==> src/rtl/jtag_host_if.sv <==
// Command/response channel of the JTAG host: a valid/ready command port
// plus a one-cycle response strobe carrying the captured TDO bits.
interface jtag_host_if;
    logic        cmd_valid;
    logic        cmd_ready;
    logic [1:0]  cmd_op;
    logic [4:0]  cmd_len;
    logic [31:0] cmd_data;
    logic        rsp_valid;
    logic [31:0] rsp_data;
    logic        busy;

    modport master (
        output cmd_valid, cmd_op, cmd_len, cmd_data,
        input  cmd_ready, rsp_valid, rsp_data, busy
    );

    modport slave (
        input  cmd_valid, cmd_op, cmd_len, cmd_data,
        output cmd_ready, rsp_valid, rsp_data, busy
    );
endinterface

==> src/rtl/jtag_host.sv <==
// JTAG initiator: turns RESET / SHIFT_IR / SHIFT_DR / IDLE commands into
// TCK/TMS/TDI sequences, captures TDO and always leaves the TAP in Run-Test/Idle.
module jtag_host #(
    parameter int DIV = 2
) (
    input  logic       clk,
    input  logic       rst_n,
    jtag_host_if.slave cmd,
    output logic       tck,
    output logic       tms,
    output logic       tdi,
    input  logic       tdo,
    output logic       trst_n_o
);

    localparam int PW = (DIV > 1) ? $clog2(DIV) : 1;
    localparam logic [PW-1:0] PHASE_LAST = PW'(DIV - 1);

    localparam logic [1:0] OP_RESET    = 2'b00;
    localparam logic [1:0] OP_SHIFT_IR = 2'b01;
    localparam logic [1:0] OP_SHIFT_DR = 2'b10;
    localparam logic [1:0] OP_IDLE     = 2'b11;

    typedef enum logic [2:0] {
        S_IDLE,
        S_PREFIX,
        S_PRE,
        S_SHIFT,
        S_POST,
        S_DONE
    } state_t;

    state_t        state_q, state_d;
    logic [PW-1:0] phase_q, phase_d;
    logic [2:0]    idx_q, idx_d;
    logic [5:0]    bit_cnt_q, bit_cnt_d;
    logic [1:0]    op_q, op_d;
    logic [4:0]    len_q, len_d;
    logic [31:0]   data_q, data_d;
    logic [31:0]   cap_q, cap_d;
    logic [31:0]   rsp_data_q, rsp_data_d;
    logic          tck_q, tck_d;
    logic          tms_q, tms_d;
    logic          tdi_q, tdi_d;
    logic          trst_n_q, trst_n_d;
    logic          cmd_ready_q, cmd_ready_d;
    logic          busy_q, busy_d;
    logic          rsp_valid_q, rsp_valid_d;
    logic          view_tlr_q, view_tlr_d;

    // Next TCK slot to start (or completion) decided at a TCK boundary.
    logic          ld;
    logic          ld_done;
    state_t        ld_state;
    logic [2:0]    ld_idx;
    logic [5:0]    ld_cnt;
    logic [4:0]    k;

    function automatic logic [2:0] pre_len(input logic [1:0] op);
        case (op)
            OP_RESET:    return 3'd6;
            OP_SHIFT_IR: return 3'd4;
            OP_SHIFT_DR: return 3'd3;
            default:     return 3'd0;
        endcase
    endfunction

    function automatic logic slot_tms(input state_t st, input logic [2:0] idx,
                                      input logic [5:0] cnt, input logic [1:0] op);
        case (st)
            S_PRE: begin
                case (op)
                    OP_RESET:    return idx != 3'd5;
                    OP_SHIFT_IR: return idx < 3'd2;
                    OP_SHIFT_DR: return idx == 3'd0;
                    default:     return 1'b0;
                endcase
            end
            S_SHIFT: return (op != OP_IDLE) && (cnt == 6'd1);
            S_POST:  return idx == 3'd0;
            default: return 1'b0;
        endcase
    endfunction

    // Shift TCK k carries data[k]; k is recovered from the remaining-bit count.
    function automatic logic slot_tdi(input state_t st, input logic [4:0] cnt_lo,
                                      input logic [1:0] op, input logic [4:0] len,
                                      input logic [31:0] data);
        if (st == S_SHIFT && op != OP_IDLE)
            return data[len - (cnt_lo - 5'd1)];
        return 1'b0;
    endfunction

    always_comb begin
        state_d     = state_q;
        phase_d     = phase_q;
        idx_d       = idx_q;
        bit_cnt_d   = bit_cnt_q;
        op_d        = op_q;
        len_d       = len_q;
        data_d      = data_q;
        cap_d       = cap_q;
        rsp_data_d  = rsp_data_q;
        tck_d       = tck_q;
        tms_d       = tms_q;
        tdi_d       = tdi_q;
        trst_n_d    = trst_n_q;
        cmd_ready_d = cmd_ready_q;
        busy_d      = busy_q;
        rsp_valid_d = 1'b0;
        view_tlr_d  = view_tlr_q;
        ld          = 1'b0;
        ld_done     = 1'b0;
        ld_state    = S_IDLE;
        ld_idx      = 3'd0;
        ld_cnt      = 6'd0;
        k           = len_q - (bit_cnt_q[4:0] - 5'd1);

        case (state_q)
            S_IDLE, S_DONE: begin
                state_d     = S_IDLE;
                trst_n_d    = 1'b1;
                cmd_ready_d = 1'b1;
                if (cmd.cmd_valid && cmd_ready_q) begin
                    op_d        = cmd.cmd_op;
                    len_d       = cmd.cmd_len;
                    data_d      = cmd.cmd_data;
                    cap_d       = '0;
                    cmd_ready_d = 1'b0;
                    busy_d      = 1'b1;
                    view_tlr_d  = 1'b0;
                    ld          = 1'b1;
                    if (view_tlr_q && cmd.cmd_op != OP_RESET) begin
                        ld_state = S_PREFIX;
                    end else if (cmd.cmd_op == OP_IDLE) begin
                        ld_state = S_SHIFT;
                        ld_cnt   = {1'b0, cmd.cmd_len} + 6'd1;
                    end else begin
                        ld_state = S_PRE;
                    end
                end
            end
            default: begin
                if (phase_q != PHASE_LAST) begin
                    phase_d = phase_q + PW'(1);
                end else if (!tck_q) begin
                    // Rising edge: tdo is sampled in the same cycle tck goes high.
                    phase_d = '0;
                    tck_d   = 1'b1;
                    if (state_q == S_SHIFT && op_q != OP_IDLE)
                        cap_d[k] = tdo;
                end else begin
                    ld = 1'b1;
                    case (state_q)
                        S_PREFIX: begin
                            if (op_q == OP_IDLE) begin
                                ld_state = S_SHIFT;
                                ld_cnt   = {1'b0, len_q} + 6'd1;
                            end else begin
                                ld_state = S_PRE;
                            end
                        end
                        S_PRE: begin
                            if (idx_q + 3'd1 < pre_len(op_q)) begin
                                ld_state = S_PRE;
                                ld_idx   = idx_q + 3'd1;
                            end else if (op_q == OP_RESET) begin
                                ld_done = 1'b1;
                            end else begin
                                ld_state = S_SHIFT;
                                ld_cnt   = {1'b0, len_q} + 6'd1;
                            end
                        end
                        S_SHIFT: begin
                            if (bit_cnt_q != 6'd1) begin
                                ld_state = S_SHIFT;
                                ld_cnt   = bit_cnt_q - 6'd1;
                            end else if (op_q == OP_IDLE) begin
                                ld_done = 1'b1;
                            end else begin
                                ld_state = S_POST;
                            end
                        end
                        S_POST: begin
                            if (idx_q == 3'd0) begin
                                ld_state = S_POST;
                                ld_idx   = 3'd1;
                            end else begin
                                ld_done = 1'b1;
                            end
                        end
                        default: ld_done = 1'b1;
                    endcase
                end
            end
        endcase

        if (ld) begin
            phase_d = '0;
            tck_d   = 1'b0;
            if (ld_done) begin
                state_d     = S_DONE;
                rsp_valid_d = 1'b1;
                rsp_data_d  = cap_q;
                cmd_ready_d = 1'b1;
                busy_d      = 1'b0;
                trst_n_d    = 1'b1;
            end else begin
                state_d   = ld_state;
                idx_d     = ld_idx;
                bit_cnt_d = ld_cnt;
                tms_d     = slot_tms(ld_state, ld_idx, ld_cnt, op_d);
                tdi_d     = slot_tdi(ld_state, ld_cnt[4:0], op_d, len_d, data_d);
                trst_n_d  = !(op_d == OP_RESET && ld_state == S_PRE && ld_idx == 3'd0);
            end
        end
    end

    always_ff @(posedge clk) begin
        if (!rst_n) begin
            state_q     <= S_IDLE;
            phase_q     <= '0;
            idx_q       <= '0;
            bit_cnt_q   <= '0;
            op_q        <= OP_RESET;
            len_q       <= '0;
            data_q      <= '0;
            cap_q       <= '0;
            rsp_data_q  <= '0;
            tck_q       <= 1'b0;
            tms_q       <= 1'b1;
            tdi_q       <= 1'b0;
            trst_n_q    <= 1'b0;
            cmd_ready_q <= 1'b0;
            busy_q      <= 1'b0;
            rsp_valid_q <= 1'b0;
            view_tlr_q  <= 1'b1;
        end else begin
            state_q     <= state_d;
            phase_q     <= phase_d;
            idx_q       <= idx_d;
            bit_cnt_q   <= bit_cnt_d;
            op_q        <= op_d;
            len_q       <= len_d;
            data_q      <= data_d;
            cap_q       <= cap_d;
            rsp_data_q  <= rsp_data_d;
            tck_q       <= tck_d;
            tms_q       <= tms_d;
            tdi_q       <= tdi_d;
            trst_n_q    <= trst_n_d;
            cmd_ready_q <= cmd_ready_d;
            busy_q      <= busy_d;
            rsp_valid_q <= rsp_valid_d;
            view_tlr_q  <= view_tlr_d;
        end
    end

    assign tck           = tck_q;
    assign tms           = tms_q;
    assign tdi           = tdi_q;
    assign trst_n_o      = trst_n_q;
    assign cmd.cmd_ready = cmd_ready_q;
    assign cmd.busy      = busy_q;
    assign cmd.rsp_valid = rsp_valid_q;
    assign cmd.rsp_data  = rsp_data_q;

endmodule

==> src/flat_wrapper.sv <==
// flat-port wrapper written by rule: the top's interface ports become plain ports
module jtag_host_flat 
#(
    parameter int DIV = 2
)
  (clk, rst_n, tck, tms, tdi, tdo, trst_n_o, cmd_cmd_valid, cmd_cmd_op, cmd_cmd_len, cmd_cmd_data, cmd_cmd_ready, cmd_rsp_valid, cmd_rsp_data, cmd_busy);
  jtag_host_if cmd_i ();
  input  logic clk;
  input  logic rst_n;
  output logic tck;
  output logic tms;
  output logic tdi;
  input  logic tdo;
  output logic trst_n_o;
  input wire logic [$bits(cmd_i.cmd_valid)-1:0] cmd_cmd_valid;
  input wire logic [$bits(cmd_i.cmd_op)-1:0] cmd_cmd_op;
  input wire logic [$bits(cmd_i.cmd_len)-1:0] cmd_cmd_len;
  input wire logic [$bits(cmd_i.cmd_data)-1:0] cmd_cmd_data;
  output wire logic [$bits(cmd_i.cmd_ready)-1:0] cmd_cmd_ready;
  output wire logic [$bits(cmd_i.rsp_valid)-1:0] cmd_rsp_valid;
  output wire logic [$bits(cmd_i.rsp_data)-1:0] cmd_rsp_data;
  output wire logic [$bits(cmd_i.busy)-1:0] cmd_busy;
  assign cmd_i.cmd_valid = cmd_cmd_valid;
  assign cmd_i.cmd_op = cmd_cmd_op;
  assign cmd_i.cmd_len = cmd_cmd_len;
  assign cmd_i.cmd_data = cmd_cmd_data;
  assign cmd_cmd_ready = cmd_i.cmd_ready;
  assign cmd_rsp_valid = cmd_i.rsp_valid;
  assign cmd_rsp_data = cmd_i.rsp_data;
  assign cmd_busy = cmd_i.busy;
  jtag_host #(.DIV(DIV)) u_core (.clk(clk), .rst_n(rst_n), .cmd(cmd_i), .tck(tck), .tms(tms), .tdi(tdi), .tdo(tdo), .trst_n_o(trst_n_o));
endmodule
==> config.mk <==
export PLATFORM = asap7
export DESIGN_NAME = jtag_host_flat
export DESIGN_NICKNAME = d
export VERILOG_FILES = /design/src/rtl/jtag_host_if.sv /design/src/rtl/jtag_host.sv /design/src/flat_wrapper.sv
export SDC_FILE = /design/constraint.sdc
export NUM_CORES = 1
export LEC_CHECK = 0
export ABC_AREA = 1
export BUFFER_PORTS_ARGS = -buffer_cell BUFx2_ASAP7_75t_R
export CELL_PAD_IN_SITES_DETAIL_PLACEMENT = 0
export CELL_PAD_IN_SITES_GLOBAL_PLACEMENT = 1
export CORE_UTILIZATION = 50
export CORNER = BC
export DETAILED_ROUTE_END_ITERATION = 12
export PLACE_DENSITY_LB_ADDON = 0.1
export SLEW_MARGIN = 20
export SYNTH_ARGS = -nofsm -noshare
export SYNTH_HDL_FRONTEND = slang
export SYNTH_SLANG_ARGS = --single-unit
==> constraint.sdc <==
# times in ps, capacitances in fF
create_clock -name clk -period 638 [get_ports clk]
set_input_delay 0 -clock clk [delete_from_list [all_inputs] [get_ports clk]]
set_output_delay 0 -clock clk [all_outputs]
set_load 2 [all_outputs]
==> asap7_excerpts/config.mk <==
# Some lines of asap7/config.mk
# A value set with ?= is a default, which the design's own settings replace.
export DONT_USE_CELLS          = *x1p*_ASAP7* *xp*_ASAP7*
export DONT_USE_CELLS          += SDF* ICG*
export IO_PLACER_H             ?= M4
export IO_PLACER_V             ?= M5
export PLACE_DENSITY ?= 0.60
export MIN_ROUTING_LAYER       ?= M2
export MIN_CLK_ROUTING_LAYER   ?= M4
export MAX_ROUTING_LAYER       ?= M7
==> asap7_excerpts/tech.lef <==
# Some lines of asap7/lef/asap7_tech_1x_201209.lef
LAYER M1
  TYPE ROUTING ;
  DIRECTION VERTICAL ;
  PITCH 0.036 ;
  WIDTH 0.018 ;
END M1
LAYER M2
  TYPE ROUTING ;
  DIRECTION HORIZONTAL ;
  WIDTH 0.018 ;
  PITCH 0.045 0.036 ;
END M2
LAYER M3
  TYPE ROUTING ;
  DIRECTION VERTICAL ;
  PITCH 0.036 ;
  WIDTH 0.018 ;
END M3
LAYER M4
  TYPE ROUTING ;
  DIRECTION HORIZONTAL ;
  PITCH 0.048 ;
  WIDTH 0.024 ;
END M4
LAYER M5
  TYPE ROUTING ;
  DIRECTION VERTICAL ;
  PITCH 0.048 ;
  WIDTH 0.024 ;
END M5
LAYER M6
  TYPE ROUTING ;
  DIRECTION HORIZONTAL ;
  PITCH 0.064 ;
  WIDTH 0.032 ;
END M6
LAYER M7
  TYPE ROUTING ;
  DIRECTION VERTICAL ;
  PITCH 0.064 ;
  WIDTH 0.032 ;
  TYPE ROUTING ;
  DIRECTION VERTICAL ;
END M7
# Some lines of asap7/lef/asap7sc7p5t_28_R_1x_220121a.lef
SITE asap7sc7p5t
  CLASS CORE ;
  SIZE 0.054 BY 0.270 ;
END asap7sc7p5t
==> asap7_excerpts/setRC.tcl <==
# Some lines of asap7/setRC.tcl
# Resistance in kohm and capacitance in fF, per um of wire. Final timing uses extracted values instead.
set_layer_rc -layer M2 -resistance 4.62311E-02 -capacitance 1.84542E-01
set_layer_rc -layer M3 -resistance 3.63251E-02 -capacitance 1.53955E-01
set_layer_rc -layer M4 -resistance 2.03083E-02 -capacitance 1.89434E-01
set_layer_rc -layer M5 -resistance 1.93005E-02 -capacitance 1.71593E-01
set_layer_rc -layer M6 -resistance 1.18619E-02 -capacitance 1.76146E-01
set_layer_rc -layer M7 -resistance 1.25311E-02 -capacitance 1.47030E-01
set_wire_rc -signal -resistance 3.23151E-02 -capacitance 1.73323E-01
set_wire_rc -clock -resistance 5.13971E-02 -capacitance 1.44549E-01
==> asap7_excerpts/cells.lib <==
/* Excerpt of the cell library that the flow read, with its values unchanged. It holds, for a
   selection of cell families, the type with the most total area after synthesis of the first run.
   Some cells of the worst setup path after synthesis of the first run are included. Some of that
   path's arcs have their delay table, with only the index points near the path's slews and loads.
   Of an arc's conditions, only those that set its delay on the path are kept. Further tables are
   examples, with their first few index points only. All files have the units and conditions of the
   first. Everything else is left out. */
/* asap7/lib/NLDM/asap7sc7p5t_AO_RVT_FF_nldm_211120.lib.gz */
library (asap7sc7p5t_AO_RVT_FF_nldm_211120) {
  delay_model : table_lookup;
  capacitive_load_unit (1,ff);
  leakage_power_unit : "1pW";
  time_unit : "1ps";
  voltage_unit : "1V";
  nom_temperature : 0;
  nom_voltage : 0.77;
  operating_conditions (PVT_0P77V_0C) {
    process : 1;
    temperature : 0;
    voltage : 0.77;
  }
  lu_table_template (delay_template_7x7_x1) {
    variable_1 : input_net_transition;
    variable_2 : total_output_net_capacitance;
  }
  cell (AO21x1_ASAP7_75t_R) {
    area : 0.08748;
    pin (Y) {
      direction : output;
      function : "(A1 * A2) + (B)";
      max_capacitance : 46.08;
      timing () {
        related_pin : "B";
        timing_sense : positive_unate;
        timing_type : combinational;
        when : "(!A1 * A2)";
        cell_fall (delay_template_7x7_x1) {
          index_1 ("20, 40");
          index_2 ("0.72, 1.44");
          values ( \
            "18.1893, 20.3957", \
            "21.4145, 23.7052" \
          );
        }
      }
    }
    pin (A1) {
      direction : input;
      capacitance : 0.620008;
      rise_capacitance : 0.620008;
      fall_capacitance : 0.611597;
    }
    pin (A2) {
      direction : input;
      capacitance : 0.634173;
      rise_capacitance : 0.634173;
      fall_capacitance : 0.634001;
    }
    pin (B) {
      direction : input;
      capacitance : 0.634463;
      rise_capacitance : 0.626818;
      fall_capacitance : 0.634463;
    }
  }
  cell (AOI21x1_ASAP7_75t_R) {
    area : 0.11664;
    leakage_power () {
      value : 80.7926;
    }
    pin (Y) {
      direction : output;
      function : "(!A1 * !B) + (!A2 * !B)";
      max_capacitance : 23.04;
    }
    pin (A1) {
      direction : input;
      capacitance : 1.23979;
      rise_capacitance : 1.22328;
      fall_capacitance : 1.23979;
    }
    pin (A2) {
      direction : input;
      capacitance : 1.08977;
      rise_capacitance : 1.08884;
      fall_capacitance : 1.08977;
    }
    pin (B) {
      direction : input;
      capacitance : 1.24162;
      rise_capacitance : 1.24162;
      fall_capacitance : 1.23913;
    }
  }
}
/* asap7/lib/NLDM/asap7sc7p5t_INVBUF_RVT_FF_nldm_220122.lib.gz */
library (asap7sc7p5t_INVBUF_RVT_FF_nldm_211120) {
  lu_table_template (delay_template_7x7_x1) {
    variable_1 : input_net_transition;
    variable_2 : total_output_net_capacitance;
  }
  cell (INVx1_ASAP7_75t_R) {
    area : 0.04374;
    pin (Y) {
      direction : output;
      function : "!A";
      max_capacitance : 46.08;
      timing () {
        related_pin : "A";
        timing_sense : negative_unate;
        timing_type : combinational;
        cell_rise (delay_template_7x7_x1) {
          index_1 ("10, 20, 40");
          index_2 ("0.72, 1.44, 2.88, 5.76");
          values ( \
            "6.61307, 8.77241, 12.5882, 20.1878", \
            "8.68634, 11.5546, 16.0743, 23.6779", \
            "11.5826, 15.3862, 21.4407, 30.6086" \
          );
        }
      }
    }
    pin (A) {
      direction : input;
      capacitance : 0.683716;
      rise_capacitance : 0.683678;
      fall_capacitance : 0.683716;
    }
  }
}
/* asap7/lib/NLDM/asap7sc7p5t_OA_RVT_FF_nldm_211120.lib.gz */
library (asap7sc7p5t_OA_RVT_FF_nldm_211120) {
  lu_table_template (delay_template_7x7_x1) {
    variable_1 : input_net_transition;
    variable_2 : total_output_net_capacitance;
  }
  cell (OA21x2_ASAP7_75t_R) {
    area : 0.10206;
    leakage_power () {
      value : 118.393;
    }
    pin (Y) {
      direction : output;
      function : "(A1 * B) + (A2 * B)";
      max_capacitance : 92.16;
    }
    pin (A1) {
      direction : input;
      capacitance : 0.618357;
      rise_capacitance : 0.61012;
      fall_capacitance : 0.618357;
    }
    pin (A2) {
      direction : input;
      capacitance : 0.64849;
      rise_capacitance : 0.64849;
      fall_capacitance : 0.648421;
    }
    pin (B) {
      direction : input;
      capacitance : 0.636321;
      rise_capacitance : 0.636321;
      fall_capacitance : 0.629252;
    }
  }
  cell (OAI21x1_ASAP7_75t_R) {
    area : 0.11664;
    pin (Y) {
      direction : output;
      function : "(!A1 * !A2) + (!B)";
      max_capacitance : 46.08;
      timing () {
        related_pin : "A1";
        timing_sense : negative_unate;
        timing_type : combinational;
        cell_rise (delay_template_7x7_x1) {
          index_1 ("20, 40, 80");
          index_2 ("1.44, 2.88");
          values ( \
            "13.9745, 17.9575", \
            "18.0923, 23.2044", \
            "23.8258, 30.5066" \
          );
        }
      }
    }
    pin (A1) {
      direction : input;
      capacitance : 1.23921;
      rise_capacitance : 1.23921;
      fall_capacitance : 1.22492;
    }
    pin (A2) {
      direction : input;
      capacitance : 1.07892;
      rise_capacitance : 1.07761;
      fall_capacitance : 1.07892;
    }
    pin (B) {
      direction : input;
      capacitance : 1.37889;
      rise_capacitance : 1.37827;
      fall_capacitance : 1.37889;
    }
  }
}
/* asap7/lib/NLDM/asap7sc7p5t_SIMPLE_RVT_FF_nldm_211120.lib.gz */
library (asap7sc7p5t_SIMPLE_RVT_FF_nldm_250407) {
  lu_table_template (delay_template_7x7) {
    variable_1 : input_net_transition;
    variable_2 : total_output_net_capacitance;
  }
  power_lut_template (power_template_7x7) {
    variable_1 : input_transition_time;
    variable_2 : total_output_net_capacitance;
  }
  cell (NOR2x1_ASAP7_75t_R) {
    area : 0.08748;
    cell_leakage_power : 45.8729;
    leakage_power () {
      value : 45.8729;
    }
    pin (Y) {
      direction : output;
      function : "(!A * !B)";
      max_capacitance : 46.08;
      internal_power () {
        related_pin : "B";
        rise_power (power_template_7x7) {
          index_1 ("5, 10, 20");
          index_2 ("0.72, 1.44");
          values ( \
            "0.582777, 0.596245", \
            "0.567803, 0.578972", \
            "0.565157, 0.570824" \
          );
        }
      }
    }
    pin (A) {
      direction : input;
      capacitance : 1.08944;
      rise_capacitance : 1.05275;
      fall_capacitance : 1.08944;
    }
    pin (B) {
      direction : input;
      capacitance : 1.10419;
      rise_capacitance : 1.10419;
      fall_capacitance : 1.10223;
    }
  }
  cell (OR2x2_ASAP7_75t_R) {
    area : 0.08748;
    pin (Y) {
      direction : output;
      function : "(A) + (B)";
      max_capacitance : 92.16;
      timing () {
        related_pin : "B";
        timing_sense : positive_unate;
        timing_type : combinational;
        cell_fall (delay_template_7x7) {
          index_1 ("5, 10, 20");
          index_2 ("1.44, 2.88, 5.76");
          values ( \
            "16.225, 18.6723, 22.7741", \
            "17.7157, 20.1673, 24.2669", \
            "20.7449, 23.1828, 27.2918" \
          );
        }
      }
    }
    pin (A) {
      direction : input;
      capacitance : 0.574119;
      rise_capacitance : 0.561511;
      fall_capacitance : 0.574119;
    }
    pin (B) {
      direction : input;
      capacitance : 0.572042;
      rise_capacitance : 0.572042;
      fall_capacitance : 0.571471;
    }
  }
  cell (XOR2x2_ASAP7_75t_R) {
    area : 0.16038;
    pin (Y) {
      direction : output;
      function : "(A * !B) + (!A * B)";
      max_capacitance : 92.16;
      timing () {
        related_pin : "A";
        timing_sense : non_unate;
        timing_type : combinational;
        cell_fall (delay_template_7x7) {
          index_1 ("20, 40");
          index_2 ("2.88, 5.76");
          values ( \
            "26.0325, 30.2648", \
            "31.5017, 35.8033" \
          );
        }
      }
    }
    pin (A) {
      direction : input;
      capacitance : 0.995826;
      rise_capacitance : 0.918719;
      fall_capacitance : 0.995826;
    }
    pin (B) {
      direction : input;
      capacitance : 1.08174;
      rise_capacitance : 1.08174;
      fall_capacitance : 1.0752;
    }
  }
}
/* asap7/lib/NLDM/asap7sc7p5t_SEQ_RVT_FF_nldm_220123.lib */
library (asap7sc7p5t_SEQ_RVT_FF_nldm_220123) {
  power_lut_template (passive_power_template_7x1) {
    variable_1 : input_transition_time;
  }
  cell (DFFHQNx1_ASAP7_75t_R) {
    area : 0.2916;
    leakage_power () {
      value : 150.698;
    }
    pin (QN) {
      direction : output;
      function : "IQN";
      max_capacitance : 46.08;
    }
    pin (CLK) {
      direction : input;
      capacitance : 0.52201;
      rise_capacitance : 0.517449;
      fall_capacitance : 0.52201;
      internal_power () {
        when : "(!D * !QN)";
        fall_power (passive_power_template_7x1) {
          index_1 ("5, 10");
          values ( \
            "0.729938, 0.724046" \
          );
        }
      }
    }
    pin (D) {
      direction : input;
      capacitance : 0.62135;
      rise_capacitance : 0.62135;
      fall_capacitance : 0.619256;
    }
    ff (IQN,IQNN) {
      clocked_on : "CLK";
      next_state : "!D";
    }
  }
}
### The excerpt's cells in the synthesized netlist of the first run

Cells by type:

| cell | count | total area (µm²) |
|---|---|---|
| DFFHQNx1 | 124 | 36.158 |
| NOR2x1 | 113 | 9.885 |
| OA21x2 | 78 | 7.961 |
| OAI21x1 | 47 | 5.482 |
| AOI21x1 | 46 | 5.365 |
| INVx1 | 117 | 5.118 |
| AO21x1 | 57 | 4.986 |
| XOR2x2 | 21 | 3.368 |
| OR2x2 | 2 | 0.175 |
| types not in the excerpt (24) | 258 | 25.661 |
| total | 863 | 104.160 |

### Worst setup path after synthesis of the first run, arc by arc

OpenSTA, ideal clock, no wires.

| start of the path | value |
|---|---|
| kind | register to register |
| launch clock arrival | 0.0 ps |

Arc by arc:

| cell | pins | edges | slew at the input (ps) | load capacitance (fF) | cell delay (ps) | output arrival (ps) |
|---|---|---|---|---|---|---|
| DFFHQNx1 | CLK -> QN | rise -> rise | 0.0 | 5.20 | 48.3 | 48.3 |
| INVx1 | A -> Y | rise -> fall | 38.8 | 3.48 | 20.2 | 68.5 |
| AO21x1 | B -> Y | fall -> fall | 25.4 | 1.17 | 20.4 | 89.0 |
| INVx1 | A -> Y | fall -> rise | 10.1 | 1.26 | 8.3 | 97.2 |
| AND3x1 | A -> Y | rise -> rise | 10.4 | 3.62 | 26.5 | 123.7 |
| INVx1 | A -> Y | rise -> fall | 25.9 | 4.90 | 20.8 | 144.5 |
| OAI21x1 | A1 -> Y | fall -> rise | 28.5 | 2.71 | 19.7 | 164.2 |
| XOR2x2 | A -> Y | rise -> fall | 25.8 | 3.64 | 28.7 | 193.0 |
| OR2x2 | B -> Y | fall -> fall | 14.1 | 1.65 | 19.3 | 212.3 |
| FAx1 | CI -> CON | fall -> rise | 9.1 | 1.08 | 16.6 | 228.9 |
| FAx1 | CON -> SN | rise -> fall | 29.0 | 0.58 | 11.6 | 240.4 |
| BUFx2 | A -> Y | fall -> fall | 18.6 | 6.20 | 24.3 | 264.7 |
| INVx1 | A -> Y | fall -> rise | 18.5 | 5.51 | 22.5 | 287.2 |
| OAI21x1 | B -> Y | rise -> fall | 35.5 | 1.10 | 12.9 | 300.1 |
| NOR2x1 | B -> Y | fall -> rise | 15.5 | 1.24 | 10.1 | 310.2 |
| OAI21x1 | A1 -> Y | rise -> fall | 13.0 | 1.09 | 7.7 | 318.0 |
| AOI21x1 | A2 -> Y | fall -> rise | 12.7 | 1.24 | 10.7 | 328.6 |
| OAI21x1 | A1 -> Y | rise -> fall | 13.6 | 1.09 | 7.8 | 336.4 |
| AOI21x1 | A2 -> Y | fall -> rise | 11.2 | 0.62 | 8.7 | 345.1 |

| at the end point | value |
|---|---|
| data arrival time | 345.1 ps |
| required time | 624.0 ps |
| slack | 278.8 ps |

==> summary.md, run 1 <==
| Metric | Value |
|---|---|
| Placement Cell Area | 110 sq um |
| Skew final | 5.28 ps |
| Seq cells post-synth | 124 |
| Max cap viols | 0 |
| Unrepaired setup endpoints after global routing | no |
| WL final | 2.03 mm |
| Routed wl M4 | 129 um |
| HP Start | cmd_cmd_data[11] |
| M3 WL post-DR | 1.00 mm |
| First-pass detailed-route iteration total | 3 |
| Post-DRT Antenna Nets | 0 |
| Clock transition at path regs | 14 ps |
| Min-Delay Endpoint | u_core.data_q[11]$_SDFF_PN0_ |
| Total global routing overflow | 0 |
| Largest net degree at the start of global routing | 70 |
| Compound-Gate Fraction of Synth Area | 28.1% |
| Syn. warnings | 1 |
| H-tree levels | 4 |
| Max-slew violations | 0 |
| Area growth syn-to-layout | 20.5% |
| Vias | 7517 |
| Placer Congestion | 0.551 |
| Relative slew slack | 38.4% |
| Arrival time worst endpoint | 478 ps |
| Largest cells by area after synthesis | DFFHQNx1, NOR2x1, OA21x2 |
| Avg Cell Area, Syn | 0.121 sq um |
| Highest Clock Rate | 2320 MHz |
| Die Width | 16.4 um |
| Startpoint types | register |
| Final Non-Filler Cells | 1157 |
| Post-synthesis adder-cell area fraction | 0.588% |
| Die height | 16.4 um |
| Initial Util | 50.7% |
| Syn Nets | 909 |
| Via/cell ratio | 6.50 |
| Vias in the first global route | 7243 |
| CP delay by family, top | simple AND/OR/NAND/NOR gates |
| Fin crit period | 430 ps |
| Placed Cells incl. Taps | 1012 |
| Core footprint | 206 sq um |
| I/O Buffers | 81 |
| Syn Inst Count | 863 |
| Sequential share of the synthesized area | 34.7% |
| Num rows | 53 |
| Hold Buf Count CTS | 115 |
| Least-Margin Pin Slew | 197 ps |
| Hold Slack | -0.177 ps |
| Pwr per Cell Area | 7150 nW/um^2 |
| CTS buffer count | 17 |
| Peak VDD IR | 2370 uV |
| Critical path's slowest cell | DFFHQNx1 |
| Simple-Gate Fraction of Synth Area | 24.1% |
| Die area | 270 sq um |
| Status | finished with violations |
| Failing checks | hold timing |
| FF-to-FF End | u_core.tdi$_SDFFE_PN0P_ |
| Worst hold path class | primary input to register |
| Area of the multi-input gates | 59.3 sq um |
| Max Root-Sink Buffers | 2 |
| Post-layout util | 61.1% |
| Worst skew pair latency | 63 ps |
| Design area | 126 sq um |
| Mapped Area | 104 sq um |
| Yosys top cell area share | 34.7% |
| Count of buffer and inverter cells on the critical path | 4 |
| Required time of the critical path | 686 ps |
| Ant. Diodes | 0 |
| Largest family of logic cells by synthesized area | compound AO/OA/AOI/OAI gates |
| Share of cells above drive strength 1 | 38.4% |
| TritonCTS clock tree | done |
| Number of fill cells | 1091 |
| Crit-path max cell delay | 55 ps |
| Setup Crit Path Kind | register to register |
| Detail Placement HPWL | 1.44 mm |
| Nets@finish | 1086 |
| Highest fanout seen on the critical path | 50 |
| M2 wire length | 851 um |
| DRC | 0 |
| Root buffer cell | BUFx4 |
| Top cell type by total area after synthesis | DFFHQNx1 |
| Post-Route Setup TNS | 0 ps |
| Xor and xnor area share after synthesis | 4.16% |
| Cell mode on critical path | OAI21x1 |
| Total track usage | 9.50% |
| Reg2reg path depth | 18 |
| I/O pin cnt | 82 |
| Hold Crit Depth | 7 |
| Crit-path cells | NAND2x2 -> NOR2x2 -> OAI21x1 -> INVx2 -> NAND2x1 -> OA21x2 -> INVx3 -> NAND2x2 -> OR2x2 -> FAx1 -> BUFx3 -> INVx1 -> OAI21x1 -> NOR2x1 -> OAI21x1 -> AOI21x1 -> OAI21x1 -> AOI21x1 |
| Routed len/inst | 1.75 um |
| Final Hold Viols | 1 |
| Critical R2R Launch | u_core.state_q[1]$_SDFFE_PN0P_ |
| Leak pwr | 82.9 nW |
| Register Area | 36.2 sq um |
| Clk sinks | 124 |
| First-pass GRT wire length | 3.35 mm |
| Final Setup Violations | 0 |
| Main synth FF type | DFFHQNx1 |
| CP Capture Type | register |
| Async SR Flop Fraction | 0% |
| R2r setup slk | 208 ps |
| Setup Buffers After CTS | 0 |
| Final period utilization | 67.5% |
| PostCTS Resize Cnt | 0 |
| Distinct cells, synth | 33 |
| DR iter-0 viols | 163 |
registers in the layout, summed over array words and instances, names as in the netlist, 2 cells and up:
register	flops
u_core.cap_q	32
u_core.op_q	2
u_core.len_q	5
u_core.bit_cnt_q	6
u_core.cmd.rsp_data	32
u_core.idx_q	3
u_core.state_q	3
u_core.data_q	32
worst register-to-register path: stages, from the launching register on:
cell,delay (ps)
DFFHQNx1,55
NAND2x2,23
NOR2x2,11
OAI21x1,14
INVx2,44
NAND2x1,40
OA21x2,29
INVx3,11
NAND2x2,26
OR2x2,25
FAx1,29
BUFx3,22
INVx1,23
OAI21x1,15
NOR2x1,11
OAI21x1,9
AOI21x1,11
OAI21x1,8
AOI21x1,9
synthesized netlist by cell type (2+ instances only):
cell and count:
AND3x1 53, NOR2x2 6, XNOR2x2 6, AO21x1 57
AO22x1 32, NAND2x2 5, AND2x2 46, OR2x2 2
INVx1 117, FAx1 3, INVx2 4, NOR2x1 113
XOR2x2 21, OR4x1 6, NAND3x1 4, BUFx2 39
OAI21x1 47, AO32x1 2, AOI21x1 46, NAND2x1 37
DFFHQNx1 124, INVx3 2, OA211x2 3, BUFx3 2
OA21x2 78
final cells by class:
class	count	area share, %
sequential	124	28.8
timing repair buffer	200	11.7
inverter	123	4.38
tap	106	2.46
clock inverter	6	0.650
clock buffer	24	4.80
multi-input combinational	574	47.3
how the worst max path moves through the flow:
stage                                              start                       to  slack, ps  cells past startpoint
after floorplan           u_core.state_q[2]$_SDFFE_PN0P_  u_core.tdi$_SDFFE_PN0P_        279                     17
after global placement    u_core.state_q[1]$_SDFFE_PN0P_  u_core.tdi$_SDFFE_PN0P_        223                     18
after detailed placement  u_core.state_q[1]$_SDFFE_PN0P_  u_core.tdi$_SDFFE_PN0P_        208                     18
after CTS                 u_core.state_q[1]$_SDFFE_PN0P_  u_core.tdi$_SDFFE_PN0P_        203                     18
after global routing      u_core.state_q[1]$_SDFFE_PN0P_  u_core.tdi$_SDFFE_PN0P_        182                     18
final                     u_core.state_q[1]$_SDFFE_PN0P_  u_core.tdi$_SDFFE_PN0P_        208                     18
report_power, final:
part | leakage, nW | switching, W | internal, W | total, W
clock network | 6.43 | 0.000137 | 0.000280 | 0.000418
registers | 20.3 | 0.00000540 | 0.000305 | 0.000310
logic | 56.2 | 0.0000987 | 0.0000717 | 0.000170
total | 82.9 | 0.000242 | 0.000657 | 0.000898
placed cells by master, fill, tap and decap left out, types with 37 or more instances in the layout:
cell        n
BUFx2     196
DFFHQNx1  124
INVx1     117
NOR2x1    113
OA21x2     78
AO21x1     57
AND3x1     53
OAI21x1    47
AND2x2     46
AOI21x1    46
NAND2x1    37
cells by family after synthesis:
| family | after synthesis |
|---|---|
| flip-flops | 124 |
| adder cells (fa/ha/maj) | 3 |
| AND/OR/NAND/NOR | 275 |
| XOR/XNOR | 27 |
| buffers and inverters | 165 |
| AO/OA/AOI/OAI | 269 |
metal layers:
metal / global-route usage (%) / share of wire, % / vias up
M7: 0 / 0 / -
M6: 0 / 0 / 0
M5: 1.92 / 2.3 / 0
M4: 2.69 / 6.4 / 59
M3: 19.7 / 49 / 269
M2: 21.8 / 42 / 4020
M1: - / - / 3169
per-stage QoR:
stage,worst slack (ps),power [W]
6_report,208,0.000898
5_1_grt,182,0.000917
4_1_cts,203,0.000901
3_5_place_dp,208,0.000472
3_3_place_gp,223,0.000471
2_1_floorplan,279,0.000454
Power figures use the tool's default switching activity.
==> run 2, diff against run 1 <==
Settings changed: CORE_UTILIZATION 50 to 47.
Clock period 638 ps to 420 ps, I/O delays scaled along.
==> summary.md, run 2 (synthesis gave the netlist of run 1 again) <==
| Metric | Value |
|---|---|
| Status | complete, no violations |
| Vias | 7630 (+1.5%) |
| Hold Crit Depth | 7 (unchanged) |
| R2r setup slk | 28 ps (-180 ps) |
| Worst hold path class | primary input to register |
| Arrival time worst endpoint | 440 ps (-38 ps) |
| Die area | 285 sq um (+5.6%) |
| Hold Buf Count CTS | 127 (+10%) |
| Critical R2R Launch | u_core.state_q[0]$_SDFFE_PN0P_ |
| Detail Placement HPWL | 1.49 mm (+3.0%) |
| Root buffer cell | BUFx4 |
| Share of cells above drive strength 1 | 39.4% (+0.98 points) |
| Post-Route Setup TNS | 0 ps (unchanged) |
| I/O pin cnt | 82 (unchanged) |
| Vias in the first global route | 7192 (-0.70%) |
| Crit path from | u_core.state_q[0]$_SDFFE_PN0P_ |
| Placed Cells incl. Taps | 1019 (+0.69%) |
| Critical path's slowest cell | DFFHQNx1 |
| CP delay by family, top | compound AO/OA/AOI/OAI gates |
| Crit-path max cell delay | 52 ps (-3 ps) |
| Required time of the critical path | 468 ps (-218 ps) |
| CTS buffer count | 17 (unchanged) |
| Initial Util | 48.1% (-2.6 points) |
| Final setup margin | 27.9 ps (-180 ps) |
| Largest net degree at the start of global routing | 67 (-4.3%) |
| Post-DRT Antenna Nets | 0 (unchanged) |
| Final Hold Viols | 0 (-1) |
| Routed len/inst | 1.74 um (-0.79%) |
| Crit-path cells | INVx3 -> NAND2x2 -> NOR2x2 -> OAI21x1 -> INVx2 -> NAND2x1 -> OA21x2 -> INVx3 -> NAND2x2 -> OR2x2 -> FAx1 -> INVx1 -> OAI21x1 -> NOR2x1 -> OAI21x1 -> AOI21x1 -> OAI21x1 -> AOI21x1 |
| Num rows | 54 (+1.9%) |
| Setup Buffers After CTS | 0 (unchanged) |
| Pre-CTS WS | 33.0 ps (-175 ps) |
| Number of fill cells | 1176 (+7.8%) |
| Final period utilization | 93.4% (+26 points) |
| First-pass detailed-route iteration total | 3 (unchanged) |
| Clk sinks | 124 (unchanged) |
| Unrepaired setup endpoints after global routing | no |
| Fin crit period | 392 ps (-38.3 ps) |
| H-tree levels | 4 (unchanged) |
| Skew final | 4.47 ps (-0.806 ps) |
| Worst skew pair latency | 62 ps (about the same) |
| CP Capture Type | register |
| Leak pwr | 83.1 nW (+0.18%) |
| Hold Slack | 1.15 ps (+1.32 ps) |
| Least-Margin Pin Slew | 174 ps (-22.6 ps) |
| Most frequent cells in the layout | BUFx2, DFFHQNx1, INVx1 |
| DR iter-0 viols | 105 (-36%) |
| WL final | 2.05 mm (+0.84%) |
| First-pass GRT wire length | 3.36 mm (+0.33%) |
| Count of buffer and inverter cells on the critical path | 4 (unchanged) |
| Max Root-Sink Buffers | 2 (unchanged) |
| TritonCTS clock tree | done |
| FF-to-FF End | u_core.tdi$_SDFFE_PN0P_ |
| Ant. Diodes | 0 (unchanged) |
| Final Non-Filler Cells | 1176 (+1.6%) |
| Highest Clock Rate | 2550 MHz (+9.8%) |
| Placer Congestion | 0.583 (+5.7%) |
| Area of the multi-input gates | 59.3 sq um (unchanged) |
| Most common cell after layout, fill and taps aside | BUFx2 |
| DRC | 0 (unchanged) |
| Max-slew violations | 0 (unchanged) |
| Via/cell ratio | 6.49 (-0.14%) |
| Max cap viols | 0 (unchanged) |
| Clock transition at path regs | 14 ps (about the same) |
| Reg2reg path depth | 18 (unchanged) |
| PostCTS Resize Cnt | 0 (unchanged) |
| Total track usage | 8.98% (-0.53 points) |
| Area growth syn-to-layout | 20.9% |
| Peak VDD IR | 3560 uV (+50%) |
| Setup Crit Path Kind | register to register |
| Min-Delay Endpoint | u_core.data_q[20]$_SDFF_PN0_ |
| Nets@finish | 1103 (+1.6%) |
| Die height | 16.9 um (+2.8%) |
| Die Width | 16.9 um (+2.8%) |
| Highest fanout seen on the critical path | 9 (-82%) |
| Final Setup Violations | 0 (unchanged) |
| Relative slew slack | 45.5% (+7.1 points) |
| I/O Buffers | 81 (unchanged) |
| Core footprint | 217 sq um (+5.3%) |
| HP Start | cmd_cmd_data[20] |
| Total global routing overflow | 0 (unchanged) |
| Cell mode on critical path | OAI21x1 |
| Register Area | 36.2 sq um (unchanged) |
| Startpoint types | register |
| Pwr per Cell Area | 10100 nW/um^2 (+42%) |
## run 2: cell types whose count changed in the layout (fill, tap and decap cells not counted), sizes merged
cell  before  now
BUF      224  238
INV      128  131
## run 2: worst register-to-register path, delay by kind of cell, from the launching register on
kind / cells / stage delay [ps]
adder cells (fa/ha/maj): 1 / 38
AO/OA/AOI/OAI: 7 / 110
buffers and inverters: 4 / 79
AND/OR/NAND/NOR: 6 / 100
flip-flops: 1 / 52
## run 2: stage by stage
| stage | util (%) | total power [W] | area (sq um) |
|---|---|---|---|
| floorplan | - | 0.000689 | 104 |
| global placement | 51.2 | 0.000717 | 111 |
| detailed placement | 51.2 | 0.000718 | 111 |
| CTS | 58.2 | 0.00128 | 126 |
| global route | 58.2 | 0.00131 | 126 |
| finish | 58.2 | 0.00128 | 126 |
## run 2: area by class of cell
class	count	share of cell area [%]
sequential	124	28.7
timing repair buffer	217	12.7
clock buffer	21	3.74
clock inverter	9	0.857
tap	108	2.50
inverter	123	4.36
multi-input combinational	574	47.1
## run 2: power by group
group	switching [W]	total, W	internal, W	leakage [nW]
logic	0.000151	0.000263	0.000112	57.5
clock network	0.000207	0.000542	0.000335	5.26
registers	0.00000839	0.000471	0.000463	20.3
total	0.000366	0.00128	0.000910	83.1
## run 2: worst max-delay path by stage
stage / to / depth (start not counted)
floorplan: u_core.tdi$_SDFFE_PN0P_ / 17
detailed placement: u_core.tdi$_SDFFE_PN0P_ / 18
global route: u_core.tdi$_SDFFE_PN0P_ / 18
CTS: u_core.tdi$_SDFFE_PN0P_ / 18
global placement: u_core.tdi$_SDFFE_PN0P_ / 17
finish: u_core.tdi$_SDFFE_PN0P_ / 18
## run 2: layer usage
metal,wire length [um],GRT usage (%)
M4,126,2.46
M5,51,2.14
M2,843,20.0
M3,1030,18.9
M6,0,0
M7,0,0
==> run 3, diff against run 2 <==
Settings changed: CORE_UTILIZATION 47 to 32.
Clock period 420 ps to 427 ps, I/O delays scaled along.
==> summary.md, run 3 (synthesis gave the netlist of run 1 again) <==
| Metric | Value |
|---|---|
| Status | complete, no violations |
| Pre-CTS WS | 37.2 ps (+4.22 ps) |
| Vias in the first global route | 7246 (+0.75%) |
| Routed len/inst | 1.88 um (+8.0%) |
| Sw frac | 27.5% (-1.2 points) |
| Arrival time worst endpoint | 449 ps (+9 ps) |
| Num rows | 66 (+22%) |
| Switching pwr | 0.000344 W (-6.1%) |
| Pwr per Cell Area | 9830 nW/um^2 (-3.0%) |
| Nets@finish | 1116 (+1.2%) |
| Worst skew pair latency | 63 ps (about the same) |
| I/O pin cnt | 82 (unchanged) |
| Die Width | 20.0 um (+19%) |
| Die area | 402 sq um (+41%) |
| Final Hold Viols | 0 (unchanged) |
| Fin crit period | 401 ps (+8.75 ps) |
| Clock transition at path regs | 12 ps (-2 ps) |
| Placer Congestion | 0.520 (-11%) |
| Final period utilization | 93.9% (+0.52 points) |
| CP Capture Type | register |
| Most frequent cells in the layout | BUFx2, DFFHQNx1, INVx1 |
| Total track usage | 7.14% (-1.8 points) |
| Max Root-Sink Buffers | 2 (unchanged) |
| CTS buffer count | 17 (unchanged) |
| First-pass detailed-route iteration total | 3 (unchanged) |
| Vias | 7567 (-0.83%) |
| PostCTS Resize Cnt | 0 (unchanged) |
| Skew final | 3.94 ps (-0.535 ps) |
| Least-Margin Pin Slew | 153 ps (-21.5 ps) |
| Final Setup Violations | 0 (unchanged) |
| Number of fill cells | 1713 (+46%) |
| Die height | 20.0 um (+19%) |
| Hold Buf Count CTS | 139 (+9.4%) |
| Clk sinks | 124 (unchanged) |
| Setup Buffers After CTS | 0 (unchanged) |
| Hold Crit Depth | 6 (-1) |
| Max cap viols | 0 (unchanged) |
| TritonCTS clock tree | done |
| Initial Util | 32.5% (-16 points) |
| Leak pwr | 83.7 nW (+0.73%) |
| Core footprint | 320 sq um (+48%) |
| Internal power | 0.000908 W (-0.24%) |
| Total global routing overflow | 0 (unchanged) |
| Post-DRT Antenna Nets | 0 (unchanged) |
| Worst hold path class | primary input to register |
| HP Start | cmd_cmd_len[4] |
| Ant. Diodes | 0 (unchanged) |
| Largest net degree at the start of global routing | 68 (+1.5%) |
| Crit path from | u_core.state_q[1]$_SDFFE_PN0P_ |
| Highest Clock Rate | 2490 MHz (-2.2%) |
| Startpoint types | register |
| Detail Placement HPWL | 1.62 mm (+9.3%) |
| Comb power frac | 21.1% (+0.5 points) |
| Area growth syn-to-layout | 22.3% |
| Max-slew violations | 0 (unchanged) |
| Flop pwr share | 37.1% (+0.2 points) |
| Root buffer cell | BUFx4 |
| Setup Crit Path Kind | register to register |
| Unrepaired setup endpoints after global routing | no |
| Final setup margin | 26.1 ps (-1.75 ps) |
| Post-Route Setup TNS | 0 ps (unchanged) |
| H-tree levels | 4 (unchanged) |
| DRC | 0 (unchanged) |
| Critical R2R Launch | u_core.state_q[1]$_SDFFE_PN0P_ |
| Most common cell after layout, fill and taps aside | BUFx2 |
| WL final | 2.29 mm (+12%) |
| Highest fanout seen on the critical path | 29 (+20) |
| I/O Buffers | 81 (unchanged) |
| Reg2reg path depth | 17 (-1) |
| Peak VDD IR | 3180 uV (-11%) |
| Clock power frac | 41.9% (-0.6 points) |
| Relative slew slack | 52.2% (+6.7 points) |
| First-pass GRT wire length | 3.65 mm (+8.6%) |
| DR iter-0 viols | 90 (-14%) |
| Via/cell ratio | 6.23 (-4.0%) |
| Required time of the critical path | 475 ps (+7 ps) |
| Share of cells above drive strength 1 | 40.3% (+0.84 points) |
==> run 3: final timing paths <==
| path | to | slack, ps |
|---|---|---|
| worst min register to register | u_core.cmd.rsp_data[6]$_SDFFE_PN0P_ | 43 |
| worst min-delay path | u_core.bit_cnt_q[4]$_SDFFE_PN0P_ | 4 |
| worst max-delay path | u_core.tdi$_SDFFE_PN0P_ | 26 |
| worst max register to register | u_core.tdi$_SDFFE_PN0P_ | 26 |
==> run 3: per-layer routing <==
| metal | global-route usage, % | wire [um] | vias to the layer above |
|---|---|---|---|
| M5 | 2.10 | 65 | 0 |
| M2 | 16.8 | 1040 | 4067 |
| M1 | - | - | 3231 |
| M6 | 0 | 0 | 0 |
| M7 | 0 | 0 | - |
| M4 | 2.01 | 102 | 61 |
| M3 | 13.9 | 1080 | 208 |
==> run 3: area by class of cell <==
| cell class | instances | area [sq um] | share of cell area [%] |
|---|---|---|---|
| inverter | 123 | 5.50 | 4.32 |
| sequential | 124 | 36.2 | 28.4 |
| tap | 132 | 3.85 | 3.02 |
| clock buffer | 30 | 5.34 | 4.19 |
| timing repair buffer | 230 | 17.0 | 13.4 |
| clock inverter | 2 | 0.146 | 0.114 |
| multi-input combinational | 574 | 59.3 | 46.6 |
==> run 3: per-stage QoR <==
stage	hold slack [ps]	std cells	total power [W]	utilization (%)	cell area (sq um)
final	3.98	1215	0.00125	39.7	127
after global routing	1.82	1215	0.00129	39.7	127
after floorplan	10.1	863	0.000678	-	104
after detailed placement	29.8	1044	0.000709	34.9	112
after global placement	29.9	1044	0.000710	34.9	112
after CTS	1.14	1215	0.00127	39.7	127
==> run 3: critical path, cell delays in order (launching register included) <==
cell and delay, ps:
DFFHQNx1 55, NAND2x2 21, NOR2x2 11, OAI21x1 35, BUFx6f 31, NOR2x1 11
BUFx2 14, AO21x1 21, XOR2x2 32, OR2x2 17, FAx1 37, INVx1 30
OAI21x1 14, NOR2x1 10, OAI21x1 8, AOI21x1 11, OAI21x1 8, AOI21x1 9
==> run 3: power by group through the flow <==
stage / clock network, W / logic, W / registers, W
after detailed placement: 0 / 0.000232 / 0.000477
after floorplan: 0 / 0.000203 / 0.000475
final: 0.000524 / 0.000264 / 0.000464
after CTS: 0.000535 / 0.000266 / 0.000464
after global routing: 0.000548 / 0.000278 / 0.000464
after global placement: 0 / 0.000233 / 0.000477
